===== src/rtl/mux_serial_sequencer.sv =====
// -----------------------------------------------------------------------------
// mux_serial_sequencer
//
// Byte-to-bit sequencer feeding an 8:1 bit multiplexer. A word accepted over a
// valid/ready handshake is held on the multiplexer data inputs (mux_i) while the
// select (mux_s) walks through all eight positions, each held for DIV cycles.
// The multiplexer output therefore becomes a serial bit stream. bit_strobe
// marks the first cycle of every bit period; bit_last marks the whole final
// bit period so the consumer can find word boundaries.
//
// Build option:
//   SER_MSB_FIRST_EN  defined   -> select order 7,6,...,0 (MSB first)
//                     undefined -> select order 0,1,...,7 (LSB first)
//
// Parameters:
//   DIV    cycles each bit is held (1..65535)
//   DIV_W  width of the hold counter, 2**DIV_W > DIV
//
// Ports:
//   clk         clock, all state changes on the rising edge
//   rst         synchronous active-high reset
//   in_data     word to serialize
//   in_valid    in_data is valid
//   in_ready    a word can be accepted this cycle (combinational)
//   mux_i       registered word for the multiplexer data inputs
//   mux_s       registered multiplexer select
//   bit_strobe  first cycle of each bit period
//   bit_last    high through the eighth bit period
//   busy        a word is being sequenced
// -----------------------------------------------------------------------------
module mux_serial_sequencer #(
    parameter int DIV   = 4,
    parameter int DIV_W = 16
) (
    input  logic       clk,
    input  logic       rst,
    input  logic [7:0] in_data,
    input  logic       in_valid,
    output logic       in_ready,
    output logic [7:0] mux_i,
    output logic [2:0] mux_s,
    output logic       bit_strobe,
    output logic       bit_last,
    output logic       busy
);

    typedef enum logic {
        IDLE  = 1'b0,
        SHIFT = 1'b1
    } state_t;

    // Last value of the hold counter within one bit period.
    localparam logic [DIV_W-1:0] HOLD_MAX = DIV_W'(DIV - 1);

`ifdef SER_MSB_FIRST_EN
    localparam logic [2:0] FIRST_IDX = 3'd7;
`else
    localparam logic [2:0] FIRST_IDX = 3'd0;
`endif

    state_t           state_reg,      state_next;
    logic [DIV_W-1:0] hold_cnt_reg,   hold_cnt_next;
    logic [2:0]       bit_cnt_reg,    bit_cnt_next;
    logic [7:0]       mux_i_reg,      mux_i_next;
    logic [2:0]       mux_s_reg,      mux_s_next;
    logic             bit_strobe_reg, bit_strobe_next;
    logic             bit_last_reg,   bit_last_next;
    logic             busy_reg,       busy_next;

    logic             word_end;
    logic             ready_int;
    logic             accept;
    logic [2:0]       step_idx;

    // Final cycle of the eighth bit period: the only SHIFT cycle that can
    // take a new word, which is what makes back-to-back output gapless.
    assign word_end = (state_reg == SHIFT) &&
                      (hold_cnt_reg == HOLD_MAX) &&
                      (bit_cnt_reg == 3'd7);

    // Depends only on state/counters (and reset), never on in_valid.
    assign ready_int = !rst && ((state_reg == IDLE) || word_end);
    assign in_ready  = ready_int;
    assign accept    = in_valid && ready_int;

    // Select index following the current one in the configured order.
`ifdef SER_MSB_FIRST_EN
    assign step_idx = mux_s_reg - 3'd1;
`else
    assign step_idx = mux_s_reg + 3'd1;
`endif

    // Next-state and next-output logic.
    always_comb begin
        state_next    = state_reg;
        hold_cnt_next = hold_cnt_reg;
        bit_cnt_next  = bit_cnt_reg;
        mux_i_next    = mux_i_reg;
        mux_s_next    = mux_s_reg;

        case (state_reg)
            IDLE: begin
                if (accept) begin
                    state_next    = SHIFT;
                    mux_i_next    = in_data;
                    mux_s_next    = FIRST_IDX;
                    hold_cnt_next = '0;
                    bit_cnt_next  = 3'd0;
                end
            end

            SHIFT: begin
                if (hold_cnt_reg == HOLD_MAX) begin
                    hold_cnt_next = '0;
                    if (bit_cnt_reg == 3'd7) begin
                        if (accept) begin
                            // Restart immediately with the new word.
                            mux_i_next   = in_data;
                            mux_s_next   = FIRST_IDX;
                            bit_cnt_next = 3'd0;
                        end else begin
                            // mux_i/mux_s keep the last word's values.
                            state_next = IDLE;
                        end
                    end else begin
                        bit_cnt_next = bit_cnt_reg + 3'd1;
                        mux_s_next   = step_idx;
                    end
                end else begin
                    hold_cnt_next = hold_cnt_reg + DIV_W'(1);
                end
            end

            default: begin
                state_next = IDLE;
            end
        endcase

        // Framing outputs are registered: derive them from the values the
        // state and counters take after this edge.
        busy_next       = (state_next == SHIFT);
        bit_strobe_next = (state_next == SHIFT) && (hold_cnt_next == '0);
        bit_last_next   = (state_next == SHIFT) && (bit_cnt_next == 3'd7);
    end

    always_ff @(posedge clk) begin
        if (rst) begin
            state_reg      <= IDLE;
            hold_cnt_reg   <= '0;
            bit_cnt_reg    <= 3'd0;
            mux_i_reg      <= 8'h00;
            mux_s_reg      <= 3'd0;
            bit_strobe_reg <= 1'b0;
            bit_last_reg   <= 1'b0;
            busy_reg       <= 1'b0;
        end else begin
            state_reg      <= state_next;
            hold_cnt_reg   <= hold_cnt_next;
            bit_cnt_reg    <= bit_cnt_next;
            mux_i_reg      <= mux_i_next;
            mux_s_reg      <= mux_s_next;
            bit_strobe_reg <= bit_strobe_next;
            bit_last_reg   <= bit_last_next;
            busy_reg       <= busy_next;
        end
    end

    assign mux_i      = mux_i_reg;
    assign mux_s      = mux_s_reg;
    assign bit_strobe = bit_strobe_reg;
    assign bit_last   = bit_last_reg;
    assign busy       = busy_reg;

endmodule


===== config.mk =====
export PLATFORM = ihp-sg13g2
export DESIGN_NAME = mux_serial_sequencer
export DESIGN_NICKNAME = d
export VERILOG_FILES = /design/src/rtl/mux_serial_sequencer.sv
export SDC_FILE = /design/constraint.sdc
export NUM_CORES = 1
export LEC_CHECK = 0
export ABC_AREA = 1
export BUFFER_PORTS_ARGS = -buffer_cell sg13g2_buf_2
export CORE_MARGIN = 20
export CORE_UTILIZATION = 58
export CTS_BUF_LIST = sg13g2_buf_16
export DETAILED_ROUTE_END_ITERATION = 8
export MAX_ROUTING_LAYER = Metal4
export PLACE_DENSITY = 0.82
export SLEW_MARGIN = 15
export SYNTH_ARGS = -nofsm -noshare
export SYNTH_HDL_FRONTEND = slang
export SYNTH_SLANG_ARGS = --single-unit

===== constraint.sdc =====
create_clock -name clk -period 3 [get_ports clk]
set_input_delay 0.45 -clock clk [delete_from_list [all_inputs] [get_ports clk]]
set_output_delay 0.45 -clock clk [all_outputs]
set_load 0.05 [all_outputs]

==> out/results.tsv, run 1 <==
stage	metric	value	unit
cts	cts_resized	0	
synthesis	netlist.area_leader.share	0.4874	
synthesis	ys_top_cells_by_area	dfrbpq_1 (49%), nor2_1 (9.2%), nand2_1 (7.0%)	
route	drt-initial-drc-count	79	
worst_setup_path	rr_worst_depth	12	
worst_setup_path	cp_top_family	simple AND/OR/NAND/NOR gates	
timing	hold_violations	0	
power_and_ir_drop	p_per_area	311.8	nW/um2
synthesis	synthFlopType	dfrbpq_1	
synthesis	synth.largest_area_cell	dfrbpq_1	
synthesis	yosys_warnings	1	
synthesis	synth.avg_cell_area	13.76	um2
worst_setup_path	timing.rr.end	bit_strobe	
cts	cts_buffers	9	
worst_setup_path	regToRegSetupSlack	1300	ps
finish	final_cell_area	4211	um2
floorplanning	rows	19	
timing	setup_viol	0	
timing	worst_slack	1145	ps
cts	clk_pin_slew_worst_paths	20	ps
cts	root_buffer	buf_16	
min_path	min_from	mux_i[1]	
global_route	grt_pass1_vias	1713	
timing	fin_setup_tns	0	ps
power_and_ir_drop	power	1.313	mW
global_route	grt_overflow_total	0	
min_path	hold_end	mux_i[1]	
power_and_ir_drop	intPower	1.082	mW
route	ant_nets	0	
power_and_ir_drop	power.leakage	102.1	nW
cts	cts_tree	built	
place	dp_hpwl	4506	um
timing	fin_crit	1855	ps
route	drtPass1Iterations	4	
synthesis	synth_commonest_cells	nor2_1 (42), inv_1 (36), dfrbpq_1 (33)	
route	wl_per_cell	19.24	um
worst_setup_path	cp.arrival	1890	ps
place	io_buffers	25	
power_and_ir_drop	ir_worst_vdd	3.053	mV
timing	worstMarginPinSlew	332.1	ps
worst_setup_path	worstSetupPathType	input pin to flop	
global_route	grtUsageTotal	0.09290	
cts	cts.sinks	33	
worst_setup_path	rr_startpoint	hold_cnt_reg[13]	
worst_setup_path	end_kind	flop	
finish	stdcell_count	315	
place	dp_cells	299	
worst_setup_path	crit_chain	buf_2 -> inv_1 -> nand3_1 -> inv_1 -> buf_1 -> nor2_1 -> o21ai_1 -> nand2_1 -> nor2_1 -> nand3_1 -> nor3_2	
floorplanning	taps	0	
synthesis	netlist_area	3317	um2
worst_setup_path	required	3030	ps
worst_setup_path	cp_num_buf_inv	4	
floorplanning	die_h	115.6	um
worst_setup_path	max_stage_delay	260	ps
place	dpl-instance-area	3765	um2
cts	hold_buffers	0	
power_and_ir_drop	comb_power_share	0.066	
timing	grt_setup_unrepaired	no	
outcome	outcome	finished, final reports clean	
synthesis	ys_ff_latch	33	
worst_setup_path	cp-start-kind	input pin	
route	via_per_inst	5.540	
finish	syn2layout_area_growth	26.97	%
min_path	holdCritPathClass	flop to flop	
timing	whs	283.3	ps
floorplanning	design.core.area	5412	um2
timing	clock_skew	2.112	ps
min_path	worstHoldPathCells	2	
global_route	grt_max_degree	9	
finish	final.fill_count	236	
place	pre_cts_ws	1091	ps
floorplanning	die_x	115.6	um
synthesis	syn_inst	241	
worst_setup_path	crit_path_top_delay_cell	nand3_1	
synthesis	synth_most_common_cell	nor2_1	
finish	layout-drive-gt1-share	0.1206	
cts	clk_latency	160	ps
flow_run	cap_viol_max_count	0	
synthesis	yosysSeqAreaShare	0.4874	
power_and_ir_drop	seqPwrFrac	0.472	
timing	post-route-period-util	0.6183	
synthesis	yosysUniqueCellTypes	22	
timing	drv_fanout	0	
route	routed-via-count	1745	
timing	worst_slew_margin_rel	0.8675	
finish	fin_nets	321	
global_route	grt_pass1_wl	10150	um
cts	clk_path_buf_depth	2	
route	drc	0	
finish	postLayoutCoreUtil	0.7781	
power_and_ir_drop	switching_share	0.1757	
floorplanning	die_area	13370	um2
timing	max_freq	0.5391	GHz
finish	largest_reg_flops	16	
finish	antennaDiodeCount	0	
place	gp_congestion	0.6142	
route	wl	6060	um
global_route	grt_antenna_before_repair	0	
worst_setup_path	worstPathMaxFanout	8	
power_and_ir_drop	netSwitchingPower	230.7	uW
timing	slew_viol_final	0	
floorplanning	initial_core_util	0.6128	
cts	postCtsSetupBuffers	0	
floorplanning	ios	26	
cts	cts_max_level	3	
power_and_ir_drop	pwr-share-clk	0.461	
[layout by cell type (no fill, tap or decap), drive strengths merged]
cell type,Yosys,layout
dfrbpq,33,33
buf,7,42
inv,36,43
nand2,32,32
a22oi,2,2
a21o,1,1
and2,1,1
nand2b,3,3
a21oi,20,20
tiehi,1,33
xnor2,3,3
nor3,12,12
nand3,15,15
nor4,1,1
nand4,7,7
nor2b,5,5
nand3b,2,2
nor2,42,42
o21ai,18,18
[worst max path at each step]
stage	slack (ps)	endpoint	depth (start not counted)	startpoint
global route	1050	bit_strobe	11	rst
detailed placement	1090	bit_strobe	11	rst
CTS	1190	bit_strobe	11	rst
finish	1150	bit_strobe	11	rst
global placement	1170	bit_strobe	12	rst
floorplan	1410	bit_strobe	11	busy
[logic make-up after synthesis]
| kind of cell | count (synthesis) | share of synthesized area |
|---|---|---|
| and+or+nand+nor | 120 | 0.3031 |
| buffers and inverters | 43 | 0.07987 |
| AOI/OAI and AO/OA | 41 | 0.1143 |
| DFF | 33 | 0.4874 |
| xor gates and xnor gates | 3 | 0.01313 |
| other | 1 | 0.002188 |
[worst register-to-register path, stage by stage, from the launching register on]
cell and delay [ps]:
dfrbpq_1 200, inv_1 80, nand2_1 70, nor2_1 90, nand3_1 250, nand2_1 130, nand3_1 210, nand2_1 90
nor2_1 60, nor3_1 100, nor2b_1 140, nand2_1 80, nor3_2 70
[metal layers]
layer / global-route usage / up-vias / wire, um
Metal2: 0.1884 / 762 / 3424
Metal4: 0 / 0 / 245
Metal3: 0.09098 / 63 / 2390
Metal1: - / 920 / -
Metal5: - / - / 0
[area by class of cell]
cell class / instances / area [um2] / area share
flip-flops and latches: 33 / 1617 / 0.3839
multi-input cells: 164 / 1428 / 0.3391
clock inverters: 7 / 38.10 / 0.009048
repair buffers: 33 / 284.9 / 0.06764
tie cells: 33 / 239.5 / 0.05687
clock buffers: 9 / 408.2 / 0.09694
inverters: 36 / 196.0 / 0.04653
[power by group through the flow]
stage	combinational [mW]	clock [mW]	sequential (mW)
CTS	0.0869	0.612	0.620
floorplan	0.0448	0	0.643
global route	0.0955	0.634	0.621
global placement	0.0846	0	0.624
detailed placement	0.0856	0	0.624
finish	0.0873	0.605	0.620
No activity file was read; power rests on OpenSTA's default activity.
==> run 2: changes to the inputs <==
--- a/config.mk
+++ b/config.mk
@@ -5,14 +5,14 @@
 export SDC_FILE = /design/constraint.sdc
 export NUM_CORES = 1
 export LEC_CHECK = 0
-export ABC_AREA = 1
+export ABC_AREA = 0
 export BUFFER_PORTS_ARGS = -buffer_cell sg13g2_buf_2
 export CORE_MARGIN = 20
 export CORE_UTILIZATION = 58
 export CTS_BUF_LIST = sg13g2_buf_16
 export DETAILED_ROUTE_END_ITERATION = 8
 export MAX_ROUTING_LAYER = Metal4
-export PLACE_DENSITY = 0.82
+export PLACE_DENSITY = 0.81
 export SLEW_MARGIN = 15
 export SYNTH_ARGS = -nofsm -noshare
 export SYNTH_HDL_FRONTEND = slang
==> constraint.sdc (replaced) <==
create_clock -name clk -period 1.8 [get_ports clk]
set_input_delay 0.27 -clock clk [delete_from_list [all_inputs] [get_ports clk]]
set_output_delay 0.27 -clock clk [all_outputs]
set_load 0.05 [all_outputs]
==> out/results.tsv, run 2 <==
stage	metric	value	unit	change
finish	largest_reg_flops	16		unchanged
power_and_ir_drop	p_per_area	477.3	nW/um2	+53%
power_and_ir_drop	ir_worst_vdd	3.918	mV	+28%
place	pre_cts_ws	445.5	ps	-645.0 ps
cts	root_buffer	buf_16		
outcome	outcome	finished, final reports clean		
timing	worst_slack	299.8	ps	-845.4 ps
floorplanning	taps	0		unchanged
synthesis	netlist.area_leader.share	0.4546		-0.03284
synthesis	synth-simple-area-share	0.3408		+0.03775
floorplanning	ios	26		unchanged
place	dp_hpwl	4695	um	+4.2%
timing	worst_slew_margin_rel	0.8616		-0.005919
cts	cts.sinks	33		unchanged
cts	clk_path_buf_depth	2		unchanged
route	metal4_length	379	um	+55%
floorplanning	die_x	118.3	um	+2.3%
route	wl_per_cell	20.63	um	+7.2%
global_route	grtUsageTotal	0.09100		-0.001896
synthesis	synth_commonest_cells	dfrbpq_1 (33), a21oi_1 (26), nand2_1 (24)		
timing	worstMarginPinSlew	347.0	ps	+14.84 ps
synthesis	synth_xor_area_frac	0.004082		-0.009048
cts	postCtsSetupBuffers	0		unchanged
timing	setup_viol	0		unchanged
synthesis	synth_comb_area_leader	simple AND/OR/NAND/NOR gates		
floorplanning	design.core.area	5879	um2	+8.6%
synthesis	synth_compound_area_frac	0.1112		-0.003088
worst_setup_path	regToRegSetupSlack	420	ps	-880 ps
min_path	holdCritPathClass	flop to flop		
global_route	grt_pass1_wl	10230	um	+0.78%
timing	post-route-period-util	0.8334		
finish	layout-drive-gt1-share	0.1447		+0.02410
timing	grt_setup_unrepaired	no		
route	drt-initial-drc-count	168		+110%
route	ant_nets	0		unchanged
cts	cts_max_level	3		unchanged
route	wl_metal3	2505	um	+4.8%
synthesis	ys_ff_latch	33		unchanged
worst_setup_path	cp-start-kind	flop		
synthesis	synth.largest_area_cell	dfrbpq_1		
worst_setup_path	end_kind	primary output		
synthesis	synthMuxAreaShare	0.04082		+0.04082
worst_setup_path	required	1530	ps	-1500 ps
route	drtPass1Iterations	4		unchanged
synthesis	yosysSeqAreaShare	0.4546		-0.03284
synthesis	yosysUniqueCellTypes	31		+41%
route	wl	6270	um	+3.5%
finish	layout_common_cells	dfrbpq_1 (33), tiehi (33), a21oi_1 (26)		
timing	fin_setup_tns	0	ps	unchanged
floorplanning	initial_core_util	0.6049		-0.007868
synthesis	syn_inst	229		-5.0%
worst_setup_path	worstSetupPathType	flop to primary output		
cts	cts_tree	built		
finish	syn2layout_area_growth	24.80	%	
cts	hold_buffers	0		unchanged
cts	cts_resized	0		unchanged
power_and_ir_drop	power.leakage	116.1	nW	+14%
finish	fin_nets	310		-3.4%
timing	fin_crit	1500	ps	
finish	postLayoutCoreUtil	0.7549		-0.02314
timing	clock_skew	2.826	ps	+0.7136 ps
finish	antennaDiodeCount	0		unchanged
min_path	worstHoldPathCells	2		unchanged
route	drc	0		unchanged
timing	slew_viol_final	0		unchanged
worst_setup_path	rr_worst_depth	6		-6
synthesis	netlist_area	3556	um2	+7.2%
timing	max_freq	0.6666	GHz	
worst_setup_path	cp.arrival	1230	ps	-660 ps
cts	cts_buffers	9		unchanged
timing	drv_fanout	0		unchanged
route	wl_metal2	3385	um	-1.1%
global_route	grt_pass1_vias	1725		+0.70%
place	io_buffers	25		unchanged
synthesis	synthFlopType	dfrbpq_1		
worst_setup_path	worstPathMaxFanout	8		unchanged
global_route	grt_antenna_before_repair	0		unchanged
synthesis	synth_most_common_cell	dfrbpq_1		
place	gp_congestion	0.6091		-0.83%
timing	hold_violations	0		unchanged
cts	clk_latency	160	ps	about the same
cts	clk_pin_slew_worst_paths	20	ps	about the same
floorplanning	die_h	118.3	um	+2.3%
route	routed-via-count	1777		+1.8%
route	via_per_inst	5.845		+5.5%
floorplanning	die_area	14000	um2	+4.7%
finish	final.fill_count	275		+17%
global_route	grt_max_degree	9		unchanged
synthesis	synth.avg_cell_area	15.53	um2	+13%
flow_run	cap_viol_max_count	0		unchanged
synthesis	yosys_warnings	1		unchanged
floorplanning	rows	20		+1
global_route	grt_overflow_total	0		unchanged
synthesis	ys_top_cells_by_area	dfrbpq_1 (45%), a21oi_1 (6.6%), nand2_1 (4.9%)		
[run 2: cell families (layout without fill, tap and decap cells)]
| group | count (synthesis) | count (layout) |
|---|---|---|
| AO/OA/AOI/OAI | 40 | 40 |
| XOR/XNOR | 1 | 1 |
| buffers and inverters | 20 | 63 |
| flip-flops | 33 | 33 |
| multiplexers | 8 | 8 |
| other | 1 | 33 |
| AND/OR/NAND/NOR | 126 | 126 |
[run 2: cell type report]
type                            instances  area [um2]  area share
Sequential cell                        33        1617      0.3643
Tie cell                               33       239.5     0.05397
Clock buffer                            9       408.2     0.09199
Inverter                               10       54.43     0.01226
Multi-Input combinational cell        175        1767      0.3982
Timing Repair Buffer                   37       313.9     0.07073
Clock inverter                          7       38.10    0.008585
[run 2: layer usage]
layer,vias up,track usage,part of all wire
Metal4,0,0.002397,0.060
Metal5,-,-,0
Metal3,69,0.09163,0.40
Metal2,760,0.1788,0.54
Metal1,948,-,-
[run 2: worst paths after layout]
| path | end | from |
|---|---|---|
| max | in_ready | hold_cnt_reg[0] |
| min | mux_i[3] | mux_i[3] |
| max reg2reg | mux_i[7] | hold_cnt_reg[0] |
| min reg2reg | mux_i[3] | mux_i[3] |
[run 2: per-stage QoR]
step | hold WS, ps | cell area [um2] | power, mW | cells
floorplan | 302.9 | 3788 | 1.086 | 261
global placement | 281.2 | 3992 | 1.116 | 288
detailed placement | 286.9 | 3992 | 1.117 | 288
CTS | 284.4 | 4438 | 2.129 | 304
global route | 288.2 | 4438 | 2.170 | 304
finish | 289.9 | 4438 | 2.118 | 304
[run 2: report_power, final]
group          internal, mW  total (mW)  switching (mW)
clock                 0.736        1.01           0.271
sequential             1.01        1.02         0.00600
combinational        0.0293      0.0955          0.0662
total                  1.78        2.12           0.343
[run 2: critical path: stages, from the launching register on]
cell	delay [ps]
dfrbpq_1	240
nand3b_1	330
nor2_1	130
a21oi_1	140
nor2_1	80
buf_2	160
==> run 3: changes to the inputs <==
==> constraint.sdc (replaced) <==
create_clock -name clk -period 1.4 [get_ports clk]
set_input_delay 0.21 -clock clk [delete_from_list [all_inputs] [get_ports clk]]
set_output_delay 0.21 -clock clk [all_outputs]
set_load 0.05 [all_outputs]
==> out/results.tsv, run 3 (synthesized netlist as in run 2, its figures left out) <==
stage	metric	value	unit	change
worst_setup_path	required	1190	ps	-340 ps
cts	clk_pin_slew_worst_paths	20	ps	about the same
power_and_ir_drop	pwr-share-clk	0.475		about the same
cts	root_buffer	buf_16		
route	via_per_inst	5.721		-2.1%
power_and_ir_drop	comb_power_share	0.047		+0.002
route	drc	0		unchanged
cts	hold_buffers	0		unchanged
route	drt-initial-drc-count	88		-48%
power_and_ir_drop	p_per_area	601.7	nW/um2	+26%
outcome	outcome	finished, final reports clean		
min_path	holdCritPathClass	input pin to flop		
min_path	min_from	rst		
route	ant_nets	0		unchanged
place	gp_congestion	0.6075		-0.26%
cts	cts_buffers	9		unchanged
finish	layout-drive-gt1-share	0.1492		+0.004470
timing	worst_slew_margin_rel	0.8893		+0.02768
worst_setup_path	cp-start-kind	flop		
finish	syn2layout_area_growth	27.60	%	
power_and_ir_drop	intPower	2.285	mW	+29%
power_and_ir_drop	power	2.730	mW	+29%
timing	post-route-period-util	0.9714		
route	wl_per_cell	20.30	um	-1.6%
global_route	grt_max_degree	9		unchanged
worst_setup_path	regToRegSetupSlack	80	ps	-340 ps
timing	fin_crit	1360	ps	
finish	antennaDiodeCount	0		unchanged
route	routed-via-count	1802		+1.4%
timing	worstMarginPinSlew	277.6	ps	-69.39 ps
cts	clk_path_buf_depth	2		unchanged
power_and_ir_drop	ir_worst_vdd	6.711	mV	+71%
cts	cts_tree	built		
floorplanning	die_x	118.3	um	unchanged
global_route	grt_pass1_vias	1804		+4.6%
cts	clk_latency	160	ps	about the same
cts	cts_max_level	3		unchanged
worst_setup_path	rr_worst_depth	7		+1
power_and_ir_drop	power.leakage	114.2	nW	-1.7%
finish	layout_common_cells	dfrbpq_1 (33), tiehi (33), a21oi_1 (26)		
timing	drv_fanout	0		unchanged
route	wl	6396	um	+2.0%
min_path	hold_end	hold_cnt_reg[1]		
floorplanning	initial_core_util	0.6049		unchanged
global_route	grtUsageTotal	0.09305		+0.002052
power_and_ir_drop	netSwitchingPower	445.0	uW	+30%
timing	whs	229.9	ps	-60.00 ps
timing	clock_skew	2.003	ps	-0.8234 ps
worst_setup_path	worstPathMaxFanout	6		-2
min_path	worstHoldPathCells	2		unchanged
floorplanning	die_h	118.3	um	unchanged
cts	cts.sinks	33		unchanged
floorplanning	design.core.area	5879	um2	unchanged
place	dp_hpwl	4746	um	+1.1%
timing	grt_setup_unrepaired	yes		
global_route	grt_antenna_before_repair	0		unchanged
global_route	grt_pass1_wl	10600	um	+3.6%
worst_setup_path	cp.arrival	1150	ps	-80 ps
worst_setup_path	worstSetupPathType	flop to primary output		
floorplanning	die_area	14000	um2	unchanged
floorplanning	rows	20		unchanged
power_and_ir_drop	seqPwrFrac	0.478		about the same
global_route	grt_overflow_total	0		unchanged
flow_run	cap_viol_max_count	0		unchanged
worst_setup_path	rr_startpoint	hold_cnt_reg[10]		
place	io_buffers	25		unchanged
finish	final.fill_count	257		-6.5%
floorplanning	taps	0		unchanged
power_and_ir_drop	switching_share	0.1630		+0.001156
finish	largest_reg_flops	16		unchanged
timing	setup_viol	0		unchanged
route	drtPass1Iterations	4		unchanged
worst_setup_path	timing.rr.end	bit_cnt_reg[1]		
finish	fin_nets	321		+3.5%
worst_setup_path	end_kind	primary output		
timing	max_freq	0.7353	GHz	
timing	hold_violations	0		unchanged
timing	slew_viol_final	0		unchanged
floorplanning	ios	26		unchanged
[run 3: cell types whose count changed in the layout (fill, tap and decap cells not counted), sizes merged]
cell and delta:
buf +11
[run 3: layout make-up]
class / instances / area (um2) / area share
repair buffers: 48 / 401.0 / 0.08836
clock buffers: 9 / 408.2 / 0.08996
clock inverters: 7 / 38.10 / 0.008397
multi-input cells: 175 / 1780 / 0.3922
flip-flops and latches: 33 / 1617 / 0.3563
tie cells: 33 / 239.5 / 0.05278
inverters: 10 / 54.43 / 0.01200
[run 3: worst max path at each step]
stage / cells past startpoint / from / to / slack, ps
4_1_cts: 5 / hold_cnt_reg[10] / in_ready / 10
5_1_grt: 5 / hold_cnt_reg[10] / in_ready / -30
3_5_place_dp: 6 / busy / mux_s[2] / 100
3_3_place_gp: 6 / hold_cnt_reg[10] / bit_cnt_reg[1] / 130
2_1_floorplan: 6 / busy / bit_strobe / 120
6_report: 5 / hold_cnt_reg[10] / in_ready / 40
[run 3: metrics by stage]
step	setup TNS (ps)	cells	worst slack, ps	cell area (um2)	utilization
2_1_floorplan	0	261	124.5	3788	-
3_3_place_gp	0	296	129.3	4050	0.6889
3_5_place_dp	0	296	101.8	4050	0.6889
4_1_cts	0	312	12.06	4496	0.7648
5_1_grt	-40.77	315	-33.17	4538	0.7719
6_report	0	315	40.06	4538	0.7719
[run 3: worst max-delay path, cell delays in order, from the launching register on]
cell      delay (ps)
dfrbpq_1         220
nor4_2           190
and4_2           230
a21oi_1          120
nor2_1            80
buf_4            140
[run 3: per-layer routing]
metal | routed length [um] | part of all wire | global-route usage
Metal2 | 3605 | 0.56 | 0.1808
Metal3 | 2604 | 0.41 | 0.09701
Metal4 | 186 | 0.029 | 0
Metal5 | 0 | 0 | -
[run 3: power groups by stage]
stage | sequential (mW) | clock, mW | combinational (mW)
floorplan | 1.33 | 0 | 0.0617
global placement | 1.31 | 0 | 0.123
detailed placement | 1.31 | 0 | 0.124
CTS | 1.31 | 1.32 | 0.124
global route | 1.31 | 1.36 | 0.140
finish | 1.31 | 1.30 | 0.127
[run 3: repair_timing]
item | 4_1_cts | 5_1_grt
endpoints found under the setup margin | 0 | 3
setup buffers | 0 | 3
resized for setup | 0 | 4
